===== src/rtl/addressing_offset_loader.sv =====
// addressing_offset_loader: sequences PO/DO update writes into the
// operand addressing stage, one write per target-thread barrel slot.
module addressing_offset_loader #(
   parameter int WRITE_WORD_WIDTH   = 36,
   parameter int WRITE_ADDR_WIDTH   = 12,
   parameter logic [WRITE_ADDR_WIDTH-1:0] A_PO_ADDR_BASE  = '0,
   parameter logic [WRITE_ADDR_WIDTH-1:0] B_PO_ADDR_BASE  = '0,
   parameter logic [WRITE_ADDR_WIDTH-1:0] DA_PO_ADDR_BASE = '0,
   parameter logic [WRITE_ADDR_WIDTH-1:0] DB_PO_ADDR_BASE = '0,
   parameter logic [WRITE_ADDR_WIDTH-1:0] DO_ADDR         = '0,
   parameter int PO_ENTRY_COUNT     = 4,
   parameter int PO_ENTRY_WIDTH     = 2,
   parameter int THREAD_COUNT       = 8,
   parameter int THREAD_COUNT_WIDTH = 3
) (
   input  logic                          clock,
   input  logic                          reset_n,
   input  logic                          cmd_valid,
   output logic                          cmd_ready,
   input  logic [THREAD_COUNT_WIDTH-1:0] cmd_thread,
   input  logic [1:0]                    cmd_operand,
   input  logic                          cmd_do,
   input  logic [PO_ENTRY_WIDTH-1:0]     cmd_first,
   input  logic [PO_ENTRY_WIDTH:0]       cmd_count,
   input  logic                          data_valid,
   output logic                          data_ready,
   input  logic [WRITE_WORD_WIDTH-1:0]   data_in,
   input  logic [THREAD_COUNT_WIDTH-1:0] current_thread,
   input  logic                          slot_cancel,
   output logic                          write_valid,
   output logic [WRITE_ADDR_WIDTH-1:0]   write_addr,
   output logic [WRITE_WORD_WIDTH-1:0]   write_data,
   output logic                          busy,
   output logic                          done,
   output logic                          error
);

   localparam int AW = WRITE_ADDR_WIDTH;
   localparam int CW = PO_ENTRY_WIDTH + 2;
   localparam logic [PO_ENTRY_WIDTH:0] ONE = 1;

   typedef enum logic [1:0] {
      S_IDLE,
      S_LOAD,
      S_DONE
   } state_t;

   state_t                        r_state;
   state_t                        w_next;
   logic [THREAD_COUNT_WIDTH-1:0] r_thread;
   logic [AW-1:0]                 r_base;
   logic [PO_ENTRY_WIDTH:0]       r_count;
   logic [PO_ENTRY_WIDTH:0]       r_index;
   logic                          r_error;
   logic [AW-1:0]                 r_last_addr;
   logic [WRITE_WORD_WIDTH-1:0]   r_last_data;

   logic [AW-1:0]                 w_po_base;
   logic [AW-1:0]                 w_start;
   logic [CW-1:0]                 w_span;
   logic                          w_reject;
   logic                          w_accept;
   logic                          w_hit;
   logic                          w_slot;
   logic                          w_write;
   logic                          w_last;
   logic [AW-1:0]                 w_addr;

   // Operand PO base selection and command legality check
   always_comb begin
      w_po_base = A_PO_ADDR_BASE;
      unique case (cmd_operand)
         2'd0:    w_po_base = A_PO_ADDR_BASE;
         2'd1:    w_po_base = B_PO_ADDR_BASE;
         2'd2:    w_po_base = DA_PO_ADDR_BASE;
         default: w_po_base = DB_PO_ADDR_BASE;
      endcase
   end

   assign w_start  = w_po_base + AW'(cmd_first);
   assign w_span   = CW'(cmd_first) + CW'(cmd_count);
   assign w_reject = !cmd_do &&
                     ((cmd_count == '0) ||
                      (w_span > CW'(PO_ENTRY_COUNT)));

   assign cmd_ready = (r_state == S_IDLE);
   assign w_accept  = cmd_valid && cmd_ready;

   // A single-thread barrel gives every cycle to that thread
   assign w_hit   = (THREAD_COUNT == 1) ||
                    (current_thread == r_thread);
   // Reset cycle never writes, even though state is still LOAD
   assign w_slot  = reset_n && (r_state == S_LOAD) &&
                    w_hit && !slot_cancel;
   assign w_write = w_slot && data_valid;
   assign w_last  = (r_index == (r_count - ONE));
   assign w_addr  = r_base + AW'(r_index);

   assign data_ready  = w_slot;
   assign write_valid = w_write;
   assign write_addr  = w_write ? w_addr  : r_last_addr;
   assign write_data  = w_write ? data_in : r_last_data;
   assign busy        = (r_state == S_LOAD);
   assign done        = (r_state == S_DONE);
   assign error       = r_error;

   // Next-state selection
   always_comb begin
      w_next = r_state;
      unique case (r_state)
         S_IDLE:  if (cmd_valid && !w_reject) w_next = S_LOAD;
         S_LOAD:  if (w_write && w_last) w_next = S_DONE;
         S_DONE:  w_next = S_IDLE;
         default: w_next = S_IDLE;
      endcase
   end

   // State, command latch, write index and held write outputs
   always_ff @(posedge clock) begin
      if (!reset_n) begin
         r_state     <= S_IDLE;
         r_thread    <= '0;
         r_base      <= '0;
         r_count     <= '0;
         r_index     <= '0;
         r_error     <= 1'b0;
         r_last_addr <= '0;
         r_last_data <= '0;
      end else begin
         r_state <= w_next;
         r_error <= w_accept && w_reject;
         if (w_accept) begin
            r_thread <= cmd_thread;
            r_base   <= cmd_do ? DO_ADDR : w_start;
            r_count  <= cmd_do ? ONE : cmd_count;
            r_index  <= '0;
         end else if (w_write) begin
            r_index <= r_index + ONE;
         end
         if (w_write) begin
            r_last_addr <= w_addr;
            r_last_data <= data_in;
         end
      end
   end

endmodule

===== config.mk =====
export PLATFORM = ihp-sg13g2
export DESIGN_NAME = addressing_offset_loader
export DESIGN_NICKNAME = d
export VERILOG_FILES = /design/src/rtl/addressing_offset_loader.sv
export SDC_FILE = /design/constraint.sdc
export NUM_CORES = 1
export LEC_CHECK = 0
export BUFFER_PORTS_ARGS = -buffer_cell sg13g2_buf_2
export CAP_MARGIN = 20
export CORE_MARGIN = 22
export CORE_UTILIZATION = 40
export DETAILED_ROUTE_END_ITERATION = 10
export GPL_TIMING_DRIVEN = 1
export HOLD_SLACK_MARGIN = 0.05
export PLACE_DENSITY_LB_ADDON = 0.3
export SYNTH_ARGS = -nofsm -noshare
export SYNTH_HDL_FRONTEND = slang
export SYNTH_SLANG_ARGS = --single-unit

===== constraint.sdc =====
create_clock -name clock -period 3.47 [get_ports clock]
set_clock_uncertainty 0.2 [all_clocks]
set_input_delay 0.347 -clock clock [delete_from_list [all_inputs] [get_ports clock]]
set_output_delay 0.347 -clock clock [all_outputs]
set_load 0.02 [all_outputs]

Yosys cells after proc, flatten, opt, wreduce, memory -nomap -nowiden

Cells that the tools add are included.
Widths: inputs -> output; s select.

Bits in registers: 72
Input port bits: 55
Output and inout bits: 54
Word-level logic and storage cells: 44

$add $sub $neg: 4
Order comparisons: 1
Equality and inequality tests: 6
Mux-type cells: 7
Bitwise gates (word level): 1
Reduce and logical (&&, ||, !) cells: 17

Operators with widths:

| cell                | number |
|---|---|
| $mux 36             | 1 |
| $add 12x3->12       | 1 |
| $mux 12             | 1 |
| $logic_and 1x1->1   | 9 |
| $eq 3x3->1          | 2 |
| $mux 2              | 3 |
| $add 2x3->4         | 1 |
| $gt 4x3->1 const B  | 1 |
| $ne 2x1->1 const B  | 2 |
| $pmux 2 s2          | 1 |
| $add 3x1->3 const B | 1 |
| $logic_not 1->1     | 3 |
| $logic_not 3->1     | 1 |
| $mux 3              | 1 |
| $sub 3x1->3 const B | 1 |
| $eq 2x1->1 const B  | 1 |
| $eq 2x2->1 const B  | 1 |
| $logic_not 2->1     | 1 |
| $reduce_and 2->1    | 1 |
| $reduce_or 2->1     | 1 |
| $logic_or 1x1->1    | 1 |
| $not 1->1           | 1 |

Longest topological paths before layout

Gate-level depths: netlist of run 1.

Depth in word-level cells: 8
Depth in mapped cells: 8
Mapped depth without buffers: 6

Least setup slack after synthesis of run 1

Ideal clock, no wire load.

Path type: input-to-output
Start point: in reset_n
End point: out write_addr[0]
Arrival: 1.175 ns
Setup slack: 1.748 ns
Stages on the path: 7
Buffers on the path: 3
Cell sequence: buf_2 > nand3b_1 > or4_1 > buf_4 > inv_16 > buf_16 > mux2_2

Cells in the longest elaborated chain, start to end: 5

RTL lines:

| item                            | line | RTL |
|---|---|---|
| start: declaration              | 17   | `input logic reset_n,` |
| $logic_and 1x1->1 (2 in series) | 93   | `assign w_slot = reset_n && (r_state == S_LOAD) &&` |
| $logic_and 1x1->1               | 94   | `w_hit && !slot_cancel;` |
| $logic_and 1x1->1               | 95   | `assign w_write = w_slot && data_valid;` |
| net write_valid                 | 30   | `output logic write_valid,` |
| $mux 12                         | -    |  |
| end: declaration                | 31   | `output logic [WRITE_ADDR_WIDTH-1:0] write_addr,` |

The timed path passes the listed nets, and every way through them passes these cells.

Worst setup path in the final report of run 1

Start point: in reset_n
End point: out write_data[10]

Cells in the longest elaborated chain, start to end: 5

RTL lines:

| item                            | line | RTL |
|---|---|---|
| $logic_and 1x1->1 (2 in series) | 93   |  |
| $logic_and 1x1->1               | 94   |  |
| $logic_and 1x1->1               | 95   |  |
| $mux 36                         | -    |  |
| end: declaration                | 32   | `output logic [WRITE_WORD_WIDTH-1:0] write_data,` |

No other way between the ends.

==> results of run 1 <==
-- final cells by class --
type,count,area share (%)
tie,62,6.198
inverter,10,1.150
clock buffer,17,5.399
clock inverter,2,0.1500
timing repair buffer,134,17.30
multi-input combinational,171,27.97
sequential,62,41.84
-- routing by layer --
metal / global-route usage, % / vias to the layer above
Metal3: 9.246 / 8
Metal1: - / 1244
Metal4: 0 / 0
Metal5: 0 / -
Metal2: 14.19 / 936
-- flip-flops by register name, indices dropped and copies added (netlist names) --
register	count
r_thread	3
r_count	3
r_last_addr	12
r_last_data	36
r_state	2
r_index	3
r_base	2
error	1
-- kinds of logic (layout without fill, tap and decap cells) --
family,count (synthesis),in the layout
mux,40,40
buf+inv,24,163
xor+xnor,9,9
flops,62,62
simple gates,102,102
compound gates,20,20
other cells,1,62
-- repair_timing --
| item | in CTS | in global routing |
|---|---|---|
| setup buffers | 0 | 0 |
| hold buffers | 10 | 0 |
| setup endpoints to repair | 0 | 0 |
| gates resized for setup | 0 | 0 |
| endpoints found under the hold margin | 8 | 0 |
-- metrics by stage --
stage	power, mW	cell area, sq um	setup WS (ns)	hold slack [ns]
after global routing	1.654	7259	0.5617	0.06461
final	1.598	7259	0.7181	0.06875
after global placement	1.057	6693	1.079	0.06264
after detailed placement	1.058	6693	1.052	0.06459
after CTS	1.616	7259	0.6839	0.05872
after floorplan	1.026	5864	1.748	0.05340
-- worst register-to-register path, stage delays in order (launching register included) --
cell,delay [ns]
dfrbpq_1,0.19
nor2b_2,0.13
nand3b_1,0.12
or4_1,0.41
inv_16,0.07
buf_1,0.19
buf_1,0.25
mux2_2,0.24
and2_1,0.08
-- report_power, final --
group | internal (mW) | total [mW] | switching [mW]
Clock | 0.348 | 0.542 | 0.193
Combinational | 0.0375 | 0.0761 | 0.0385
Sequential | 0.977 | 0.980 | 0.00320
Total | 1.36 | 1.60 | 0.235
-- final timing paths --
path	cells past startpoint	end	start	slack (ns)
max reg2reg	8	r_last_data[10]	r_state[0]	1.50
max	9	write_data[10]	reset_n	0.72
min reg2reg	1	r_last_addr[8]	r_last_addr[8]	0.07
min	3	r_count[0]	cmd_count[0]	0.07
-- placed cells by master, fill, tap and decap left out, drive strengths merged, types with 8 or more instances in the layout --
cell type and instances:
buf 141, dfrbpq 62, tiehi 62, and2 56, mux2 40, a21oi 14, inv 12, nand2 10
dlygate4sd3 10, nor3 9, nor2 8
==> metrics, run 1 <==
Fillers 748; largest family of logic cells by synthesized area simple AND/OR/NAND/NOR gates; VDD IR-drop max 4.233 mV; CTS tree done; DRC Markers 0; Fin. Hold Viols 0; initial antenna violation count 0; Post-synth top cells dfrbpq_1, and2_1, mux2_2; Worst-path clk slew 0.03 ns; CTS root buf buf_4; Core Util, Final 55.11%; P_leak 411.1 nW; Finished Layout Cells 458; final cycle utilization of the critical path 79.30%; hpwl dp 8.496 mm; max-fanout violation count 1; Power Density 220.1 nW/um^2; Worst Setup Start Kind input pin; syn avg cell area 21.01 sq um; Worst Hold Class input pin to flip-flop; Cell Area, Synth 5421 sq um; GP Congestion 0.5412; worst endpoint required time 2.92 ns; # Taps 0; Multi-input gate area 2030 sq um; worst-case clock buffer depth 2; Metal4 WL post-DR 39 um; slowest stage delay, CP 0.41 ns; Clock Latency Late Sink 0.33 ns; Synth area leaders dfrbpq_1, mux2_2, and2_1, buf_16, a21oi_1; dominant cell type by area after synthesis dfrbpq_1; share of the synthesized area in the top cell type 56.02%; RSZ-0062 raised after global routing false; Core Area 13,170 sq um; minimum clock period 2.752 ns; fin. max-slew vios 0; status finished with violations; wl on Metal2 5.772 mm; largest net degree at the start of global routing 17; die area 25,730 sq um; CTS sink cnt 62; count of final setup violators 0; failing checks fanout limit; CP cell instances dlygate4sd3_1 -> buf_2 -> nand3b_1 -> or4_1 -> inv_16 -> buf_1 -> buf_1 -> mux2_2 -> buf_2; Final ANT Viol Nets 0; top_reg_cell synth dfrbpq_1; Metal3 wire length 4.664 mm; CP bufs+invs 6; DR iter-0 viols 45; post-synthesis mux area share 14.52%; post-synth cell types 27; gr ovfl total 0; Max-cap violations 0; die width 160.4 um; Placed Instances 429; drt pass-1 iters 4; FF+latch count, synth 62; total wire length 10.48 mm; Ant. Diodes 0; worst slew pin tran 0.3072 ns; Slew headroom 87.75%; compound-gate portion of the synthesized area 3.414%; initial core utilization 41.16%; Die Height 160.4 um; CTS HTree Levels 4; most common cell in the netlist dfrbpq_1; synthesis warning total 1; fraction of layout cells with a size suffix above 1 34.72%; slowest stage cell, crit path or4_1; vias per cell 4.777; simple-gate portion of the synthesized area 17.10%; WL/cell 22.88 um; Num CTS Buffers 17; std cell rows 30; sequential-to-total area share from yosys stat 56.02%; Nets 513; register area 3037 sq um; critical path class input pin to output port; Critical Path AT 2.20 ns; max frequency 363.4 MHz; vias in the first global route 2,353; GRT Resource Usage Total 5.719%; P&R area growth vs syn 33.90%; Ports 109; port bufs 106; post-synthesis xor/xnor area fraction 2.410%; setup_tns 0 ns; maximum fanout along the worst path 8; Synth Instances 258; first-pass GRT wire length 16.08 mm; CP Capture Type output port; CP top delay family buffers and inverters; DR vias 2,188; Top Metal Used Metal4
(Power assumes the default switching activity.)
==> inputs of run 2 (changes only) <==
==> constraint.sdc (replaced) <==
create_clock -name clock -period 2.6 [get_ports clock]
set_clock_uncertainty 0.2 [all_clocks]
set_input_delay 0.26 -clock clock [delete_from_list [all_inputs] [get_ports clock]]
set_output_delay 0.26 -clock clock [all_outputs]
set_load 0.02 [all_outputs]
==> run 2 against run 1 <==
Against the previous run:
- the flow still finishes with violations (fanout limit)
- final area is 9.0% higher
- critical path depth is 1 lower
- first-iteration DRC count is 100% higher
- count of clock-buffer cells in the layout stayed put
- register-to-register slack worse by 0.80 ns
- combinational power is 85% higher
- via count is 8.6% higher
- clock power is 34% higher
- worst hold slack hardly changed
- sequential share of layout area is 3.4 points lower
- power is 36% higher
- worst setup slack worse by 0.51 ns
- critical endpoint is now write_data[13]
- largest power group unchanged
- highest routed layer unchanged
==> metrics, run 2 (same netlist as run 1, synthesis figures left out) <==
CP top delay family simple AND/OR/NAND/NOR gates; P_leak 391.2 nW (-4.8%); Worst Hold Class flip-flop to flip-flop; Nets 552 (+7.6%); worst slew pin tran 0.3040 ns (-0.003263 ns); initial antenna violation count 0 (unchanged); CTS root buf buf_4; Die Height 160.4 um (unchanged); worst-case clock buffer depth 2 (unchanged); CP cell instances nor2b_2 -> nand3b_1 -> or4_1 -> inv_16 -> buf_4 -> buf_1 -> mux2_2 -> buf_2; total wire length 11.58 mm (+11%); Fin. Hold Viols 0 (unchanged); initial core utilization 41.16% (unchanged); VDD IR-drop max 4.311 mV (+1.8%); CP bufs+invs 4 (-2); Multi-input gate area 2030 sq um (unchanged); slowest stage cell, crit path or4_1; GRT Resource Usage Total 6.391% (+0.67 points); Largest regs r_last_data (36), r_last_addr (12); vias per cell 4.781 (about the same); Placed Instances 429 (unchanged); # Post-CTS Setup Buffers 0 (unchanged); CTS HTree Levels 4 (unchanged); Num CTS Buffers 17 (unchanged); Worst Setup Start Kind flip-flop; CTS sink cnt 62 (unchanged); Slew headroom 87.88% (+0.13 points); Worst-path clk slew 0.03 ns (about the same); die width 160.4 um (unchanged); vias in the first global route 2,635 (+12%); Final ANT Viol Nets 0 (unchanged); commonest non-fill, non-tap cell in the layout buf_2; die area 25,730 sq um (unchanged); register area 3037 sq um (unchanged); WL/cell 23.30 um (+1.8%); Clock Latency Late Sink 0.33 ns (about the same); GP Congestion 0.5397 (-0.28%); port bufs 106 (unchanged); CP Capture Type output port; Power Density 275.0 nW/um^2 (+25%); number of flip-flops in the largest register 36 (unchanged); RSZ-0062 raised after global routing false; commonest non-fill, non-tap cells in the layout buf_2, dfrbpq_1, tiehi; max frequency 417.4 MHz; max-fanout violation count 1 (unchanged); slowest stage delay, CP 0.41 ns (about the same); failing checks fanout limit; CTS tree done; minimum clock period 2.396 ns; largest net degree at the start of global routing 17 (unchanged); Fillers 669 (-11%); gr ovfl total 0 (unchanged); P&R area growth vs syn 45.92%; PostCTS Resize Cnt 0 (unchanged); # Taps 0 (unchanged); maximum fanout along the worst path 8 (unchanged); Ports 109 (unchanged); DRC Markers 0 (unchanged); DR vias 2,376 (+8.6%); Finished Layout Cells 497 (+8.5%); setup_tns 0 ns (unchanged); fraction of layout cells with a size suffix above 1 32.39% (-2.3 points); first-pass GRT wire length 17.86 mm (+11%); final cycle utilization of the critical path 92.15%; worst endpoint required time 2.14 ns (-0.78 ns); drt pass-1 iters 4 (unchanged); Core Util, Final 60.06% (+4.9 points); critical path class flip-flop to output port; count of final setup violators 0 (unchanged); Critical Path AT 1.94 ns (-0.26 ns); Core Area 13,170 sq um (unchanged); Top reg by flops r_last_data; Max-cap violations 0 (unchanged); status finished with violations; std cell rows 30 (unchanged); DR iter-0 viols 92 (+100%); fin. max-slew vios 0 (unchanged); Ant. Diodes 0 (unchanged); hpwl dp 8.784 mm (+3.4%)
## run 2: changes by cell type in the layout (fill, tap and decap cells not counted)
cell,delta
buf_1,-2
dlygate4sd3_1,+39
buf_4,+2
## run 2: final cells by class
type                    instances  area share (%)
multi-input cells             171           25.67
flip-flops and latches         62           38.39
inverters                      10           1.055
clock buffers                  17           4.954
tie cells                      62           5.688
repair buffers                173           24.11
clock inverters                 2          0.1376
## run 2: stage by stage
step           cell area, sq um  hold WS [ns]  setup WS (ns)  power, mW
6_report                   7911       0.06918         0.2041      2.176
5_1_grt                    7911       0.07971        0.06100      2.253
4_1_cts                    7911       0.05111         0.1658      2.196
3_5_place_dp               6708       0.06398         0.4953      1.414
3_3_place_gp               6708       0.06270         0.5146      1.411
2_1_floorplan              5864       0.05340          1.041      1.369
## run 2: power by group
part	switching, mW	internal [mW]	total (mW)
Clock	0.261	0.465	0.726
Sequential	0.00448	1.30	1.31
Combinational	0.0588	0.0822	0.141
Total	0.325	1.85	2.18
## run 2: repair_timing
| action | 4_1_cts | 5_1_grt |
|---|---|---|
| setup endpoints to repair | 0 | 0 |
| endpoints found under the hold margin | 46 | 0 |
| hold buffers | 49 | 0 |
## run 2: worst register-to-register path, stage delays in order, from the launching register on
cell and delay [ns]:
dfrbpq_1 0.19, nor2b_2 0.13, nand3b_1 0.12, or4_1 0.41, inv_16 0.06, buf_4 0.13, buf_1 0.22, mux2_2 0.23
and2_1 0.09
## run 2: final timing paths
check             startpoint              end  slack, ns  cells after the start
min          r_last_addr[10]  r_last_addr[10]       0.07                      1
min reg2reg  r_last_addr[10]  r_last_addr[10]       0.07                      1
max               r_state[0]   write_data[13]       0.20                      8
max reg2reg       r_state[0]  r_last_data[21]       0.70                      8
## run 2: metal layers
| layer | routed length [um] | global-route usage, % | vias up | share of wire [%] |
|---|---|---|---|---|
| Metal3 | 4946 | 9.785 | 24 | 43 |
| Metal5 | 0 | 0 | - | 0 |
| Metal2 | 6498 | 16.50 | 1026 | 56 |
| Metal4 | 134 | 0.07060 | 0 | 1.2 |
| Metal1 | - | - | 1326 | - |
